### config.mk
export PLATFORM = ihp-sg13g2
export DESIGN_NAME = collision_frame_tracker
export DESIGN_NICKNAME = d
export VERILOG_FILES = /design/src/rtl/collision_frame_tracker.sv
export SDC_FILE = /design/constraint.sdc
export NUM_CORES = 1
export LEC_CHECK = 0
export BUFFER_PORTS_ARGS = -buffer_cell sg13g2_buf_2
export CORE_MARGIN = 30
export CORE_UTILIZATION = 45
export CTS_CLUSTER_DIAMETER = 200
export DETAILED_ROUTE_END_ITERATION = 10
export GPL_TIMING_DRIVEN = 0
export PLACE_DENSITY = 0.82
export SETUP_SLACK_MARGIN = 0.2
export SYNTH_ARGS = -nofsm -noshare
export SYNTH_HDL_FRONTEND = slang
export SYNTH_SLANG_ARGS = --single-unit
export TNS_END_PERCENT = 1
### constraint.sdc
create_clock -name clk -period 1.3 [get_ports clk]
set_clock_uncertainty 0.2 [all_clocks]
set_input_delay 0.065 -clock clk [delete_from_list [all_inputs] [get_ports clk]]
set_output_delay 0.065 -clock clk [all_outputs]
set_load 0.02 [all_outputs]
### src/rtl/collision_frame_tracker.sv
// rtl/collision_frame_tracker.sv - per-frame sprite collision detector with cooldown-filtered hit events
// Optional COLLISION_COORD_EN builds first-hit coordinate capture; without it hit_x/hit_y read 0.
module collision_frame_tracker #(
    parameter int                    SIZE     = 9,
    parameter int                    NPAIR    = 2,
    parameter logic [NPAIR*SIZE-1:0] MASK_A   = {9'h1E0, 9'h008},
    parameter logic [NPAIR*SIZE-1:0] MASK_B   = {9'h001, 9'h001},
    parameter int                    COOLDOWN = 60
) (
    input  logic                clk,
    input  logic                rst,
    input  logic [SIZE-1:0]     draw,
    input  logic [9:0]          pxl_x,
    input  logic [8:0]          pxl_y,
    input  logic                vsync,
    output logic [NPAIR-1:0]    hit_pulse,
    output logic [NPAIR-1:0]    hit_frame,
    output logic [NPAIR*8-1:0]  hit_count,
    output logic [NPAIR*10-1:0] hit_x,
    output logic [NPAIR*9-1:0]  hit_y
);
    localparam int             CDW     = (COOLDOWN < 2) ? 1 : $clog2(COOLDOWN + 1);
    localparam logic [CDW-1:0] CD_LOAD = CDW'(COOLDOWN);

    logic [NPAIR-1:0] ovl_q, ovl_d;
    logic             vsync_dly_q;
    logic             frame_edge;
    logic [NPAIR-1:0] acc_q, acc_d;
    logic [NPAIR-1:0] frame_q, frame_d;
    logic [NPAIR-1:0] pulse_q, pulse_d;
    logic [NPAIR-1:0] frame_hit, fire;
    logic [CDW-1:0]   cd_q [NPAIR];
    logic [CDW-1:0]   cd_d [NPAIR];
    logic [7:0]       count_q [NPAIR];
    logic [7:0]       count_d [NPAIR];

    assign frame_edge = vsync & ~vsync_dly_q;

    always_comb begin
        ovl_d = '0;
        for (int p = 0; p < NPAIR; p++) begin
            ovl_d[p] = (|(draw & MASK_A[p*SIZE +: SIZE])) & (|(draw & MASK_B[p*SIZE +: SIZE]));
        end
    end

    // An overlap still in ovl_q on the edge cycle belongs to the frame being closed.
    always_comb begin
        acc_d     = acc_q;
        frame_d   = frame_q;
        pulse_d   = '0;
        frame_hit = '0;
        fire      = '0;
        cd_d      = cd_q;
        count_d   = count_q;
        for (int p = 0; p < NPAIR; p++) begin
            frame_hit[p] = acc_q[p] | ovl_q[p];
            fire[p]      = frame_hit[p] & (cd_q[p] == '0);
            if (frame_edge) begin
                acc_d[p]   = 1'b0;
                frame_d[p] = frame_hit[p];
                pulse_d[p] = fire[p];
                if (fire[p]) begin
                    cd_d[p] = CD_LOAD;
                    if (count_q[p] != 8'hFF) begin
                        count_d[p] = count_q[p] + 8'd1;
                    end
                end else if (cd_q[p] != '0) begin
                    cd_d[p] = cd_q[p] - CDW'(1);
                end
            end else begin
                acc_d[p] = frame_hit[p];
            end
        end
    end

    always_ff @(posedge clk) begin
        if (rst) begin
            ovl_q       <= '0;
            vsync_dly_q <= 1'b1;
            acc_q       <= '0;
            frame_q     <= '0;
            pulse_q     <= '0;
            for (int p = 0; p < NPAIR; p++) begin
                cd_q[p]    <= '0;
                count_q[p] <= '0;
            end
        end else begin
            ovl_q       <= ovl_d;
            vsync_dly_q <= vsync;
            acc_q       <= acc_d;
            frame_q     <= frame_d;
            pulse_q     <= pulse_d;
            cd_q        <= cd_d;
            count_q     <= count_d;
        end
    end

    assign hit_pulse = pulse_q;
    assign hit_frame = frame_q;

    always_comb begin
        hit_count = '0;
        for (int p = 0; p < NPAIR; p++) begin
            hit_count[p*8 +: 8] = count_q[p];
        end
    end

`ifdef COLLISION_COORD_EN
    logic [9:0] x_q;
    logic [8:0] y_q;
    logic [9:0] cap_x_q [NPAIR];
    logic [9:0] cap_x_d [NPAIR];
    logic [8:0] cap_y_q [NPAIR];
    logic [8:0] cap_y_d [NPAIR];
    logic [9:0] hx_q [NPAIR];
    logic [9:0] hx_d [NPAIR];
    logic [8:0] hy_q [NPAIR];
    logic [8:0] hy_d [NPAIR];
    logic [NPAIR-1:0] first_hit;

    // The first overlap of a frame may land on the edge cycle itself, so bypass cap then.
    always_comb begin
        cap_x_d   = cap_x_q;
        cap_y_d   = cap_y_q;
        hx_d      = hx_q;
        hy_d      = hy_q;
        first_hit = '0;
        for (int p = 0; p < NPAIR; p++) begin
            first_hit[p] = ovl_q[p] & ~acc_q[p];
            if (frame_edge) begin
                hx_d[p]    = first_hit[p] ? x_q : cap_x_q[p];
                hy_d[p]    = first_hit[p] ? y_q : cap_y_q[p];
                cap_x_d[p] = '0;
                cap_y_d[p] = '0;
            end else if (first_hit[p]) begin
                cap_x_d[p] = x_q;
                cap_y_d[p] = y_q;
            end
        end
    end

    always_ff @(posedge clk) begin
        if (rst) begin
            x_q <= '0;
            y_q <= '0;
            for (int p = 0; p < NPAIR; p++) begin
                cap_x_q[p] <= '0;
                cap_y_q[p] <= '0;
                hx_q[p]    <= '0;
                hy_q[p]    <= '0;
            end
        end else begin
            x_q     <= pxl_x;
            y_q     <= pxl_y;
            cap_x_q <= cap_x_d;
            cap_y_q <= cap_y_d;
            hx_q    <= hx_d;
            hy_q    <= hy_d;
        end
    end

    always_comb begin
        hit_x = '0;
        hit_y = '0;
        for (int p = 0; p < NPAIR; p++) begin
            hit_x[p*10 +: 10] = hx_q[p];
            hit_y[p*9 +: 9]   = hy_q[p];
        end
    end
`else
    logic unused_coord;
    assign unused_coord = ^{pxl_x, pxl_y};
    assign hit_x = '0;
    assign hit_y = '0;
`endif

endmodule
### ihp-sg13g2_excerpts/config.mk
# Some lines of ihp-sg13g2/config.mk
# A value set with ?= is a default, which the design's own settings replace.
export DONT_USE_CELLS += \
sg13g2_lgcp_1 \
sg13g2_sighold \
sg13g2_slgcp_1 \
sg13g2_dfrbp_2
export CORE_MARGIN ?= 17.5
export PLACE_DENSITY ?= 0.65
export MIN_ROUTING_LAYER    ?= Metal2
export MAX_ROUTING_LAYER    ?= Metal5
### ihp-sg13g2_excerpts/tech.lef
# Some lines of ihp-sg13g2/lef/sg13g2_tech.lef
LAYER Metal2
  TYPE ROUTING ;
  DIRECTION VERTICAL ;
  PITCH 0.48 ;
  WIDTH 0.20 ;
END Metal2
LAYER Metal3
  TYPE ROUTING ;
  DIRECTION HORIZONTAL ;
  PITCH 0.42 ;
  WIDTH 0.20 ;
END Metal3
LAYER Metal4
  TYPE ROUTING ;
  DIRECTION VERTICAL ;
  PITCH 0.48 ;
  WIDTH 0.20 ;
END Metal4
LAYER Metal5
  TYPE ROUTING ;
  DIRECTION HORIZONTAL ;
  PITCH 0.42 ;
  WIDTH 0.20 ;
END Metal5
# Some lines of ihp-sg13g2/lef/sg13g2_stdcell.lef
SITE CoreSite
  CLASS CORE ;
  SIZE 0.48 BY 3.78 ;
END CoreSite
### ihp-sg13g2_excerpts/setRC.tcl
# Some lines of ihp-sg13g2/setRC.tcl
# Resistance in kohm and capacitance in pF, per um of wire. Final timing uses extracted values instead.
set_layer_rc -layer Metal2 -resistance 2.53519E-03 -capacitance 1.69121E-04
set_layer_rc -layer Metal3 -resistance 1.54329E-03 -capacitance 1.82832E-04
set_layer_rc -layer Metal4 -resistance 6.31424E-04 -capacitance 1.66454E-04
set_layer_rc -layer Metal5 -resistance 6.84051E-04 -capacitance 8.57431E-05
set_wire_rc -signal -resistance 2.07259E-03 -capacitance 1.73072E-04
set_wire_rc -clock -resistance 2.48603E-03 -capacitance 1.44812E-04
### ihp-sg13g2_excerpts/cells.lib
/* An excerpt, not the whole library; the values are those that the flow read. It holds, for a
   selection of cell families, the type with the most instances after synthesis (run 1). It also
   covers part of the worst setup path after synthesis (run 1). Some of that path's arcs have their
   delay table, with only the index points near the path's slews and loads. Where several tables fit
   an arc's edges, the slowest sets its delay; tables that set no delay on this path are left out.
   Other cells, attributes and tables are omitted. */
/* ihp-sg13g2/lib/sg13g2_stdcell_typ_1p20V_25C.lib */
library (sg13g2_stdcell_typ_1p20V_25C) {
  delay_model : table_lookup;
  capacitive_load_unit (1,pf);
  leakage_power_unit : "1pW";
  time_unit : "1ns";
  voltage_unit : "1V";
  input_threshold_pct_fall : 50;
  input_threshold_pct_rise : 50;
  nom_temperature : 25;
  nom_voltage : 1.2;
  output_threshold_pct_fall : 50;
  output_threshold_pct_rise : 50;
  slew_lower_threshold_pct_fall : 20;
  slew_lower_threshold_pct_rise : 20;
  slew_upper_threshold_pct_fall : 80;
  slew_upper_threshold_pct_rise : 80;
  operating_conditions (sg13g2_stdcell_typ_1p20V_25C) {
    process : 1;
    temperature : 25;
    voltage : 1.2;
  }
  lu_table_template (TIMING_DELAY_7x7ds1) {
    variable_1 : input_net_transition;
    variable_2 : total_output_net_capacitance;
  }
  cell (sg13g2_a21oi_1) {
    area : 9.072;
    cell_leakage_power : 114.477;
    pin (Y) {
      direction : "output";
      function : "!((A1*A2)+B1)";
      max_capacitance : 0.3;
    }
    pin (A1) {
      direction : "input";
      capacitance : 0.00301392;
    }
    pin (A2) {
      direction : "input";
      capacitance : 0.00304949;
    }
    pin (B1) {
      direction : "input";
      capacitance : 0.00287829;
    }
  }
  cell (sg13g2_buf_1) {
    area : 7.2576;
    cell_leakage_power : 110.317;
    pin (X) {
      direction : "output";
      function : "A";
      max_capacitance : 0.3;
    }
    pin (A) {
      direction : "input";
      capacitance : 0.00226339;
    }
  }
  cell (sg13g2_dfrbpq_1) {
    area : 48.9888;
    cell_leakage_power : 510.516;
    pin (Q) {
      direction : "output";
      function : "IQ";
      max_capacitance : 0.3;
      timing () {
        related_pin : "CLK";
        timing_sense : non_unate;
        timing_type : rising_edge;
        cell_fall (TIMING_DELAY_7x7ds1) {
          index_1 ("0.0186, 0.0966, 0.174");
          index_2 ("0.001, 0.0234");
          values ( \
            "0.154285, 0.209118", \
            "0.191894, 0.246853", \
            "0.217177, 0.272107" \
          );
        }
      }
    }
    pin (CLK) {
      direction : "input";
      capacitance : 0.00276968;
    }
    pin (D) {
      direction : "input";
      capacitance : 0.00141962;
    }
    pin (RESET_B) {
      direction : "input";
      capacitance : 0.00508666;
    }
    ff (IQ,IQN) {
      clear : "RESET_B'";
      clocked_on : "CLK";
      next_state : "D";
    }
  }
  cell (sg13g2_mux2_1) {
    area : 18.144;
    pin (X) {
      direction : "output";
      function : "(!S*A0)+(S*A1)";
      max_capacitance : 0.3;
      timing () {
        related_pin : "S";
        timing_sense : negative_unate;
        timing_type : combinational;
        when : "(A0 * !A1)";
        cell_fall (TIMING_DELAY_7x7ds1) {
          index_1 ("0.0966, 0.174");
          index_2 ("0.001, 0.0234");
          values ( \
            "0.171992, 0.237997", \
            "0.193266, 0.259153" \
          );
        }
      }
    }
    pin (A0) {
      direction : "input";
      capacitance : 0.00278055;
    }
    pin (A1) {
      direction : "input";
      capacitance : 0.00288461;
    }
    pin (S) {
      direction : "input";
      capacitance : 0.00505031;
    }
  }
  cell (sg13g2_nor2_1) {
    area : 7.2576;
    cell_leakage_power : 82.9235;
    pin (Y) {
      direction : "output";
      function : "!(A+B)";
      max_capacitance : 0.3;
    }
    pin (A) {
      direction : "input";
      capacitance : 0.00304068;
    }
    pin (B) {
      direction : "input";
      capacitance : 0.00291906;
    }
  }
  cell (sg13g2_nor3_2) {
    area : 16.3296;
    pin (Y) {
      direction : "output";
      function : "!(A+B+C)";
      max_capacitance : 0.6;
      timing () {
        related_pin : "A";
        timing_sense : negative_unate;
        timing_type : combinational;
        cell_rise (TIMING_DELAY_7x7ds1) {
          index_1 ("0.0186, 0.0966");
          index_2 ("0.001, 0.0468");
          values ( \
            "0.0698204, 0.274513", \
            "0.0948904, 0.301871" \
          );
        }
      }
    }
    pin (A) {
      direction : "input";
      capacitance : 0.00575969;
    }
    pin (B) {
      direction : "input";
      capacitance : 0.0057518;
    }
    pin (C) {
      direction : "input";
      capacitance : 0.00557185;
    }
  }
  cell (sg13g2_o21ai_1) {
    area : 9.072;
    cell_leakage_power : 126.64;
    pin (Y) {
      direction : "output";
      function : "!((A1+A2)*B1)";
      max_capacitance : 0.3;
    }
    pin (A1) {
      direction : "input";
      capacitance : 0.00337155;
    }
    pin (A2) {
      direction : "input";
      capacitance : 0.0033406;
    }
    pin (B1) {
      direction : "input";
      capacitance : 0.00320963;
    }
  }
  cell (sg13g2_or4_1) {
    area : 14.5152;
    pin (X) {
      direction : "output";
      function : "(A+B+C+D)";
      max_capacitance : 0.3;
      timing () {
        related_pin : "D";
        timing_sense : positive_unate;
        timing_type : combinational;
        cell_fall (TIMING_DELAY_7x7ds1) {
          index_1 ("0.0186, 0.0966, 0.174");
          index_2 ("0.001, 0.0234");
          values ( \
            "0.140717, 0.227439", \
            "0.166576, 0.253652", \
            "0.190548, 0.278023" \
          );
        }
      }
    }
    pin (A) {
      direction : "input";
      capacitance : 0.00258785;
    }
    pin (B) {
      direction : "input";
      capacitance : 0.00249715;
    }
    pin (C) {
      direction : "input";
      capacitance : 0.00246439;
    }
    pin (D) {
      direction : "input";
      capacitance : 0.00238229;
    }
  }
}
Cells and area after synthesis (run 1), for the excerpt's cell types
{ "synth_cell_usage": {"columns": ["cell_type", "n", "area_um2"], "rows": [
  ["buf_1", 44, 319.3],
  ["dfrbpq_1", 37, 1812.6],
  ["a21oi_1", 22, 199.6],
  ["nor2_1", 21, 152.4],
  ["o21ai_1", 12, 108.9],
  ["mux2_1", 7, 127.0],
  ["or4_1", 4, 58.1],
  ["nor3_2", 1, 16.3],
  ["other types (25)", 85, 860.0],
  ["total", 233, 3654.2]
]} }

Slew, load and delay along the worst setup path after synthesis (run 1)
Ideal clock, no wire load.
{ "synth_path_start": {"path_kind": "register -> register", "launch_clock_arrival_ns": 0.0000} }
{ "synth_arcs": {"columns": ["cell_type", "pins", "edge_in_out", "input_transition_ns", "fanout", "output_load_pF", "arc_delay_ns"], "rows": [
  ["dfrbpq_1", "CLK -> Q", "rise -> fall", 0.0000, 6, 0.0159, 0.1818],
  ["or4_1", "B -> X", "fall -> fall", 0.0572, 4, 0.0127, 0.2399],
  ["or4_1", "D -> X", "fall -> fall", 0.0731, 1, 0.0036, 0.1686],
  ["buf_4", "A -> X", "fall -> fall", 0.0439, 6, 0.0208, 0.0884],
  ["nor3_2", "A -> Y", "fall -> rise", 0.0316, 2, 0.0081, 0.1058],
  ["mux2_1", "S -> X", "rise -> fall", 0.1109, 1, 0.0014, 0.1772]
]} }
{ "synth_path_end": {"arrival_ns": 0.9618, "required_ns": 0.9782, "path_slack_ns": 0.0164} }

==> run metrics, run 1 <==
status finished with violations; failing checks negative hold slack, negative setup slack; antenna cells 0; die width 150 microns; drt via density approximately 5.1; CTS tree done; worst path bufs/invs 1; drt total wl between 8 and 9 mm; FF-to-FF setup slack -0.03 ns; HP Class input pin to register; Crit path largest cell delay 0.25 ns; worst reg-to-reg path cell count 5; Syn Area/Cell ~16 sq um; largest net degree at the start of global routing 9; first-pass GRT wire length 12.5 mm; # Taps 0; post-route ant nets 0; post-synth top area share 0.496; Seq/Total Area, Yosys 0.496; Area Growth Syn to Fin 35.0%; Final WS setup -0.0327 ns; Post-Syn Area approximately 3700 sq um; crit path cell chain or4_1, or4_1, buf_4, nor3_2, mux2_1; CTS Sinks 37; Root Driver buf_4; min-delay src vsync; Synth Flop Type dfrbpq_1; initial antenna violation count 0; Worst-Margin Slew approximately 0.28 ns; routed vias ~1900; # rows 23; die height 150 microns; max-cap check violation count 0; DR WL Metal4 approximately 260 microns; clock transition at the registers of the reported paths 0.04 ns; Setup WS pre-CTS -0.0760 ns; Skew-Pair Late Insertion Delay between 0.2 and 0.25 ns; setup violators final 2; top-count cell post-synth buf_1; Slew Viols, Final 0; DPL Wire Length 6.31 mm; Metal3 WL roughly 3.9 mm; CTS Buf Count 9; worst-case hold path end point vsync_dly_q$_SDFF_PP1_; switching share of power 0.178; WS Path Type register to register; Synth Register Bits 37; Core Box Area around 7800 sq um; GR Util All Layers 0.0518; period utilization 1.03; Initial Util 0.468; CP startpoint kind register; dominant cell type by area after synthesis dfrbpq_1; Post-route DRC 0; total grt overflow 0; Static Leak 206 nW; pins over their fanout limit 0; CTS hold repair buffers 9; fillcell total about 390; footprint of the multi-input gates between 1000 and 1500 sq um; wire per inst approximately 23 microns; most used cell along the critical path or4_1; r2r startpoint cd_q[7]$_SDFFE_PP0P_; Sum Neg Setup Slack -0.0575 ns; FF/Latch Area around 1800 sq um; CP max-delay cell or4_1; # port buffers 27; sequential power share 0.676; GPL Wtd Cong between 0.5 and 0.6; reg2reg end hit_count[4]$_SDFFE_PP0P_; cell count after synthesis 233; crit path from cd_q[7]$_SDFFE_PP0P_; io pins 89; Finished Layout Cells between 300 and 400; Rel. slew slack 0.889; share of cells above drive strength 1 0.198; worst hold stages 2; critical path's top delay family simple AND/OR/NAND/NOR gates; DRT Pass-1 Iters 4; iteration-0 DRC count of the detailed router between 100 and 150; synth cell count leaders 44 x buf_1, 37 x dfrbpq_1, 22 x a21oi_1; final hold vios 7; maximum clock rate 750 MHz; clock share of power 0.222; post-route minimum period about 1.3 ns; clk buf depth 2; Area contributors post-synth dfrbpq_1 50%, buf_1 8.7%, a21oi_1 5.5%; WP data required roughly 1.2 ns; Hold WS -0.155 ns; switching power 0.415 mW; critical-path maximum fanout 6; fin nets around 400; VDD IR max between 4 and 5 mV; synth unique cells 33; CTS H-Tree Depth 3; Cell Count Post-Placement 339; WP data arrival around 1.2 ns; Worst setup EP type register; RSZ-0062 raised after global routing yes; total power density per cell area approximately 470 nW/um^2; Die ar. ~23000 sq um; number of synthesis warnings 1; internal power component approximately 1.9 mW; number of global-route vias before repair approximately 1900; Metal2 WL about 4.3 mm; Gate power share 0.101
[cells in the final DEF, fill, tap and decap left out, types with 6 or more instances in the layout]
cell type / count
a21oi_1: 18
buf_1: 51
buf_2: 34
buf_4: 12
dfrbpq_1: 31
dfrbpq_2: 6
dlygate4sd3_1: 8
inv_1: 10
mux2_1: 7
nand2_1: 7
nor2_1: 17
nor2b_1: 7
nor3_1: 11
o21ai_1: 12
tiehi: 37
tielo: 38
[power by group through the flow]
| stage | Clock (mW) | Combinational [mW] | Sequential [mW] |
|---|---|---|---|
| 5_1_grt | 0.574 | 0.261 | 1.58 |
| 2_1_floorplan | 0 | 0.149 | 1.59 |
| 4_1_cts | 0.534 | 0.215 | 1.58 |
| 3_3_place_gp | 0 | 0.177 | 1.59 |
| 3_5_place_dp | 0 | 0.184 | 1.60 |
| 6_report | 0.519 | 0.237 | 1.58 |
[sequential cells by signal, indices dropped and copies added (netlist names)]
register and cells:
hit_count 16, cd_q 12, acc_q 2, hit_frame 2, hit_pulse 2, ovl_q 2, vsync_dly_q 1
[stage by stage]
step / cell area, sq um / hold slack, ns / utilization / total power, mW
3_3_place_gp: 4430 / 0.0178 / 0.568 / 1.77
2_1_floorplan: 4180 / -0.0484 / - / 1.74
4_1_cts: 4900 / -0.158 / 0.628 / 2.33
3_5_place_dp: 4470 / 0.0262 / 0.573 / 1.78
5_1_grt: 4930 / -0.164 / 0.632 / 2.42
6_report: 4930 / -0.155 / 0.632 / 2.34
[kinds of logic (layout without fill, tap and decap cells)]
| family | Yosys count | in the layout | share of synthesized area |
|---|---|---|---|
| and+or+nand+nor | 97 | 97 | 0.267 |
| AOI/OAI and AO/OA | 35 | 35 | 0.0884 |
| other | 2 | 75 | 0.00397 |
| muxes | 7 | 7 | 0.0348 |
| buffers and inverters | 55 | 118 | 0.110 |
| DFF | 37 | 37 | 0.496 |
[layout make-up]
cell class,instances,share of cell area
clock buffer,9,0.0265
multi-input combinational,139,0.300
buffer,47,0.0728
tie,75,0.110
sequential,37,0.370
inverter,8,0.00920
clock inverter,3,0.00331
timing repair buffer,51,0.108
[worst max-delay path by stage]
stage / to / slack (ns) / depth (start not counted)
after CTS: hit_count[4]$_SDFFE_PP0P_ / -0.01 / 5
after detailed placement: hit_count[14]$_SDFFE_PP0P_ / -0.08 / 6
final: hit_count[4]$_SDFFE_PP0P_ / -0.03 / 5
after global placement: hit_count[12]$_SDFFE_PP0P_ / -0.03 / 5
after global routing: hit_count[4]$_SDFFE_PP0P_ / -0.1 / 5
after floorplan: hit_count[4]$_SDFFE_PP0P_ / 0.06 / 5
[layer usage]
layer   global-route usage  share of wire
Metal2               0.126           0.51
Metal4                   0          0.031
Metal5                   0              0
Metal3              0.0854           0.46
[worst register-to-register path, stage delays in order, from the launching register on]
cell and delay [ns]:
dfrbpq_2 0.20, or4_1 0.25, or4_1 0.19, buf_4 0.10, nor3_2 0.11, mux2_1 0.18
[timing repair]
item,4_1_cts,5_1_grt
setup buffers,9,0
endpoints found under the setup margin,27,35
hold endpoints to repair,16,5
pin swaps,22,17
resized for setup,18,10
No activity file was read; power rests on OpenSTA's default activity.
==> run 2: changes to the inputs <==
--- a/config.mk
+++ b/config.mk
@@ -5,13 +5,13 @@
 export SDC_FILE = /design/constraint.sdc
 export NUM_CORES = 1
 export LEC_CHECK = 0
-export BUFFER_PORTS_ARGS = -buffer_cell sg13g2_buf_2
 export CORE_MARGIN = 30
-export CORE_UTILIZATION = 45
+export CORE_UTILIZATION = 50
 export CTS_CLUSTER_DIAMETER = 200
 export DETAILED_ROUTE_END_ITERATION = 10
+export DONT_BUFFER_PORTS = 1
 export GPL_TIMING_DRIVEN = 0
-export PLACE_DENSITY = 0.82
+export PLACE_DENSITY = 0.74
 export SETUP_SLACK_MARGIN = 0.2
 export SYNTH_ARGS = -nofsm -noshare
 export SYNTH_HDL_FRONTEND = slang
==> run 2 against run 1 <==
The run still ends with negative hold slack, negative setup slack unresolved. Worst setup slack worse by 0.0050 ns. First-iteration DRC count down 37%. Clock power up 1%. Count of clock-buffer cells in the layout unchanged. Non-clock buffer count down 31. Global-route usage down 0.22 points. Largest power group unchanged.
==> run metrics, run 2 (synthesis results as in run 1) <==
status finished with violations; failing checks negative hold slack, negative setup slack; GR Util All Layers 0.0495 (-0.00223); clock transition at the registers of the reported paths 0.04 ns (about the same); RSZ-0062 raised after global routing yes; HP Class input pin to register; max-cap check violation count 0 (unchanged); DRT Pass-1 Iters 4 (unchanged); maximum clock rate 748 MHz (-0.37%); Root Driver buf_4; # port buffers 0 (-100%); fin nets 368 (-7.8%); Metal3 WL 3.39 mm (-13%); footprint of the multi-input gates 1490 sq um (+0.49%); # Taps 0 (unchanged); share of cells above drive strength 1 0.151 (-0.0469); die width 145 microns (-3.1%); Post-route DRC 0 (unchanged); Worst-Margin Slew 0.269 ns (-0.0102 ns); max reg flops 16 (unchanged); most frequent cells in the layout 51 x buf_1, 38 x tielo, 37 x tiehi; critical-path maximum fanout 6 (unchanged); Area Growth Syn to Fin 28.8%; wire per inst 23.3 microns (+1.2%); total grt overflow 0 (unchanged); WP data required 1.21 ns (about the same); initial antenna violation count 0 (unchanged); WP data arrival 1.24 ns (about the same); FF-to-FF setup slack -0.04 ns (about the same); GPL Wtd Cong 0.551 (-2.3%); r2r startpoint cd_q[11]$_SDFFE_PP0P_; CTS hold repair buffers 6 (-3); number of global-route vias before repair 1688 (-11%); most common cell after layout, fill and taps aside buf_1; post-route ant nets 0 (unchanged); Die ar. 21200 sq um (-6.1%); DR WL Metal4 110 microns (-58%); Core Box Area 7070 sq um (-9.5%); iteration-0 DRC count of the detailed router 80 (-37%); post-route minimum period 1.34 ns (+0.00500 ns); Initial Util 0.517 (+0.0489); reg2reg end hit_count[4]$_SDFFE_PP0P_; CTS tree done; Setup crit end hit_count[4]$_SDFFE_PP0P_; total power draw 2.32 mW (-0.57%); drt total wl 7.87 mm (-7.3%); io pins 89 (unchanged); total power density per cell area 494 nW/um^2 (+4.2%); Slew Viols, Final 0 (unchanged); antenna cells 0 (unchanged); worst reg-to-reg path cell count 5 (unchanged); routed vias 1671 (-10%); Static Leak 169 nW (-18%); pins over their fanout limit 0 (unchanged); setup violators final 5 (+3); Skew-Pair Late Insertion Delay 0.22 ns (about the same); CP startpoint kind register; largest net degree at the start of global routing 9 (unchanged); first-pass GRT wire length 11.4 mm (-8.8%); period utilization 1.03 (+0.00385); drt via density 4.94 (-2.2%); CTS H-Tree Depth 3 (unchanged); Hold WS -0.250 ns (-0.0950 ns); # rows 22 (-4.3%); WS Path Type register to register; fillcell total 360 (-8.6%); crit path from cd_q[11]$_SDFFE_PP0P_; clk buf depth 2 (unchanged); post-route design area 4710 sq um (-4.6%); Final WS setup -0.0377 ns (-0.00500 ns); final hold vios 13 (+6); VDD IR max 4.47 mV (+0.26%); CTS Buf Count 9 (unchanged); CTS Sinks 37 (unchanged); Metal2 WL 4.36 mm (+1.3%); Worst setup EP type register; DPL Wire Length 5.99 mm (-5.0%); FF/Latch Area 1830 sq um (+0.60%); Rel. slew slack 0.893 (+0.00406); Area after DPL 4230 sq um (-5.5%); die height 145 microns (-3.1%)
-- run 2: routing by layer --
metal,part of all wire,GRT usage,vias up
Metal1,-,-,932
Metal2,0.55,0.125,714
Metal3,0.43,0.0784,25
Metal4,0.014,0,0
Metal5,0,0,-
-- run 2: power breakdown --
part           internal [mW]  switching (mW)
combinational         0.0833           0.132
sequential              1.57          0.0156
clock                  0.260           0.263
total                   1.91           0.411
-- run 2: repair_timing --
| action | CTS | global route |
|---|---|---|
| setup buffers | 7 | 1 |
| gates resized for setup | 21 | 18 |
| hold endpoints to repair | 20 | 13 |
| setup endpoints to repair | 28 | 32 |
| pin swaps | 20 | 14 |
-- run 2: through the flow --
stage / worst slack [ns] / std cells / util / TNS [ns]
6_report: -0.0377 / 338 / 0.666 / -0.0781
5_1_grt: -0.0841 / 338 / 0.666 / -0.473
4_1_cts: -0.0169 / 337 / 0.651 / -0.0247
3_5_place_dp: -0.108 / 312 / 0.598 / -0.512
3_3_place_gp: -0.0997 / 306 / 0.592 / -0.377
2_1_floorplan: 0.0598 / 306 / - / 0
-- run 2: worst max-delay path, stage by stage, from the launching register on --
cell,delay (ns)
dfrbpq_2,0.20
or4_1,0.26
or4_1,0.18
buf_4,0.10
nor3_2,0.11
mux2_1,0.18
-- run 2: cell type report --
| cell class | count | area share |
|---|---|---|
| flip-flops and latches | 37 | 0.390 |
| clock buffers | 9 | 0.0278 |
| multi-input cells | 139 | 0.316 |
| tie cells | 75 | 0.116 |
| clock inverters | 3 | 0.00347 |
| plain buffers | 47 | 0.0783 |
| repair buffers | 20 | 0.0598 |
| inverters | 8 | 0.00925 |
-- run 2: worst min-delay path by stage --
stage,start,end,slack (ns),cells past startpoint
floorplan,draw[3],ovl_q[0]$_SDFF_PP0_,-0.05,2
global placement,draw[3],ovl_q[0]$_SDFF_PP0_,-0.04,2
detailed placement,draw[3],ovl_q[0]$_SDFF_PP0_,-0.04,2
CTS,vsync,vsync_dly_q$_SDFF_PP1_,-0.26,1
global route,vsync,vsync_dly_q$_SDFF_PP1_,-0.28,1
finish,vsync,vsync_dly_q$_SDFF_PP1_,-0.25,1
==> run 3: changes to the inputs <==
--- a/config.mk
+++ b/config.mk
@@ -12,6 +12,7 @@
 export DONT_BUFFER_PORTS = 1
 export GPL_TIMING_DRIVEN = 0
 export PLACE_DENSITY = 0.74
+export RECOVER_POWER = 100
 export SETUP_SLACK_MARGIN = 0.2
 export SYNTH_ARGS = -nofsm -noshare
 export SYNTH_HDL_FRONTEND = slang
==> run 3 against run 2 <==
The run still ends with negative hold slack, negative setup slack unresolved. Flip-flop and latch count unchanged. Via count fell by 1.0%. Global-route usage is the same. Worst setup slack worse by 0.0037 ns. Wire length grew 0.24%. Cell area down 1.0%. Critical path type unchanged. Largest cell class unchanged.
==> run metrics, run 3 (synthesis results as in run 1) <==
io pins 89 (unchanged); share of cells above drive strength 1 0.112 (-0.0385); Metal3 WL 3.39 mm (about the same); maximum clock rate 746 MHz (-0.27%); pins over their fanout limit 0 (unchanged); Setup WS pre-CTS -0.108 ns (unchanged); CTS tree done; Crit path largest cell delay 0.24 ns (-0.02 ns); total grt overflow 0 (unchanged); highest routed layer Metal4; Die ar. 21200 sq um (unchanged); wire per inst 23.3 microns (+0.24%); crit path from cd_q[5]$_SDFFE_PP0P_; most frequent cells in the layout 55 x buf_1, 38 x tielo, 37 x tiehi; Slew Viols, Final 0 (unchanged); Initial Util 0.517 (unchanged); critical path depth 4 (-1); critical path's top delay family simple AND/OR/NAND/NOR gates; WP data required 1.21 ns (about the same); # port buffers 0 (unchanged); DPL Wire Length 5.99 mm (unchanged); CTS H-Tree Depth 3 (unchanged); post-layout util 0.659 (-0.00693); clk buf depth 2 (unchanged); status finished with violations; r2r startpoint cd_q[5]$_SDFFE_PP0P_; Area Growth Syn to Fin 27.5%; most common cell after layout, fill and taps aside buf_1; antenna cells 0 (unchanged); total power draw 2.32 mW (-0.34%); failing checks negative hold slack, negative setup slack; FF-to-FF setup slack -0.04 ns (about the same); # Taps 0 (unchanged); Hold WS -0.251 ns (-0.000755 ns); worst path bufs/invs 0 (-1); worst-case hold path end point vsync_dly_q$_SDFF_PP1_; drt total wl 7.89 mm (+0.24%); number of global-route vias before repair 1688 (unchanged); iteration-0 DRC count of the detailed router 78 (-2.5%); worst reg-to-reg path cell count 4 (-1); drt via density 4.89 (-1.0%); CTS hold repair buffers 6 (unchanged); first-pass GRT wire length 11.4 mm (unchanged); WS Path Type register to register; clock transition at the registers of the reported paths 0.04 ns (about the same); Rel. slew slack 0.904 (+0.0116); setup violators final 5 (unchanged); Sum Neg Setup Slack -0.135 ns (-0.0567 ns); Metal2 WL 4.38 mm (+0.32%); initial antenna violation count 0 (unchanged); min-delay src vsync; # rows 22 (unchanged); max-cap check violation count 0 (unchanged); critical-path maximum fanout 3 (-3); Static Leak 171 nW (+0.67%); total power density per cell area 497 nW/um^2 (+0.71%); Root Driver buf_4; Worst setup EP type register; Worst-Margin Slew 0.240 ns (-0.0291 ns); Post-route DRC 0 (unchanged); largest net degree at the start of global routing 9 (unchanged); RSZ-0062 raised after global routing yes; crit path cell chain nor4_2, nand4_1, nor2_1, mux2_1; reg2reg end hit_count[9]$_SDFFE_PP0P_; post-route design area 4660 sq um (-1.0%); HP Class input pin to register; Final WS setup -0.0414 ns (-0.00368 ns); period utilization 1.03 (+0.00283); post-route minimum period 1.34 ns (+0.00368 ns); die height 145 microns (unchanged); final hold vios 7 (-6); Skew-Pair Late Insertion Delay 0.22 ns (about the same); die width 145 microns (unchanged); WP data arrival 1.25 ns (about the same); CTS Buf Count 9 (unchanged); DR WL Metal4 118 microns (+7.3%); CP startpoint kind register; DRT Pass-1 Iters 4 (unchanged); GR Util All Layers 0.0495 (unchanged); routed vias 1654 (-1.0%); CP max-delay cell nand4_1; fin nets 368 (unchanged); GPL Wtd Cong 0.551 (unchanged); worst hold stages 1 (unchanged); CTS Sinks 37 (unchanged); Core Box Area 7070 sq um (unchanged); post-route ant nets 0 (unchanged); max reg flops 16 (unchanged); VDD IR max 4.46 mV (-0.13%); Area after DPL 4230 sq um (unchanged)
## run 3: cell count changes in the layout (fill, tap and decap cells not counted), moves of 2 or more
| cell | change |
|---|---|
| dfrbpq_1 | +7 |
| dfrbpq_2 | -7 |
| buf_1 | +4 |
| buf_2 | -2 |
## run 3: what timing repair did
action	in CTS	in global routing
endpoints found under the setup margin	28	32
pin swaps	20	14
resized for setup	21	18
endpoints found under the hold margin	20	13
setup buffers	7	1
## run 3: cell type report
cell class                 count  area [sq um]
buffer                        47           365
clock inverter                 3          16.3
inverter                       8          43.5
sequential                    37          1820
fill                         366          2410
timing repair buffer          20           258
multi-input combinational    139          1480
clock buffer                   9           131
tie                           75           544
## run 3: per-stage QoR
step                cells  hold slack [ns]
global route          338           -0.277
CTS                   337           -0.262
detailed placement    312          -0.0435
global placement      306          -0.0437
floorplan             306          -0.0484
finish                338           -0.251
## run 3: worst max path at each step
stage | endpoint | slack, ns
2_1_floorplan | hit_count[4]$_SDFFE_PP0P_ | 0.06
3_3_place_gp | hit_count[0]$_SDFFE_PP0P_ | -0.1
3_5_place_dp | hit_count[0]$_SDFFE_PP0P_ | -0.11
4_1_cts | hit_count[4]$_SDFFE_PP0P_ | -0.02
5_1_grt | hit_count[4]$_SDFFE_PP0P_ | -0.08
6_report | hit_count[9]$_SDFFE_PP0P_ | -0.04
## run 3: power breakdown
part	switching (mW)	total, mW	internal [mW]
registers	0.0157	1.58	1.57
logic	0.132	0.211	0.0789
clock network	0.262	0.522	0.260
total	0.409	2.32	1.91
## run 3: routing by layer
layer   up-vias  track usage
Metal5        -            0
Metal4        0            0
Metal3       26       0.0784
Metal2      698        0.125
Metal1      930            -
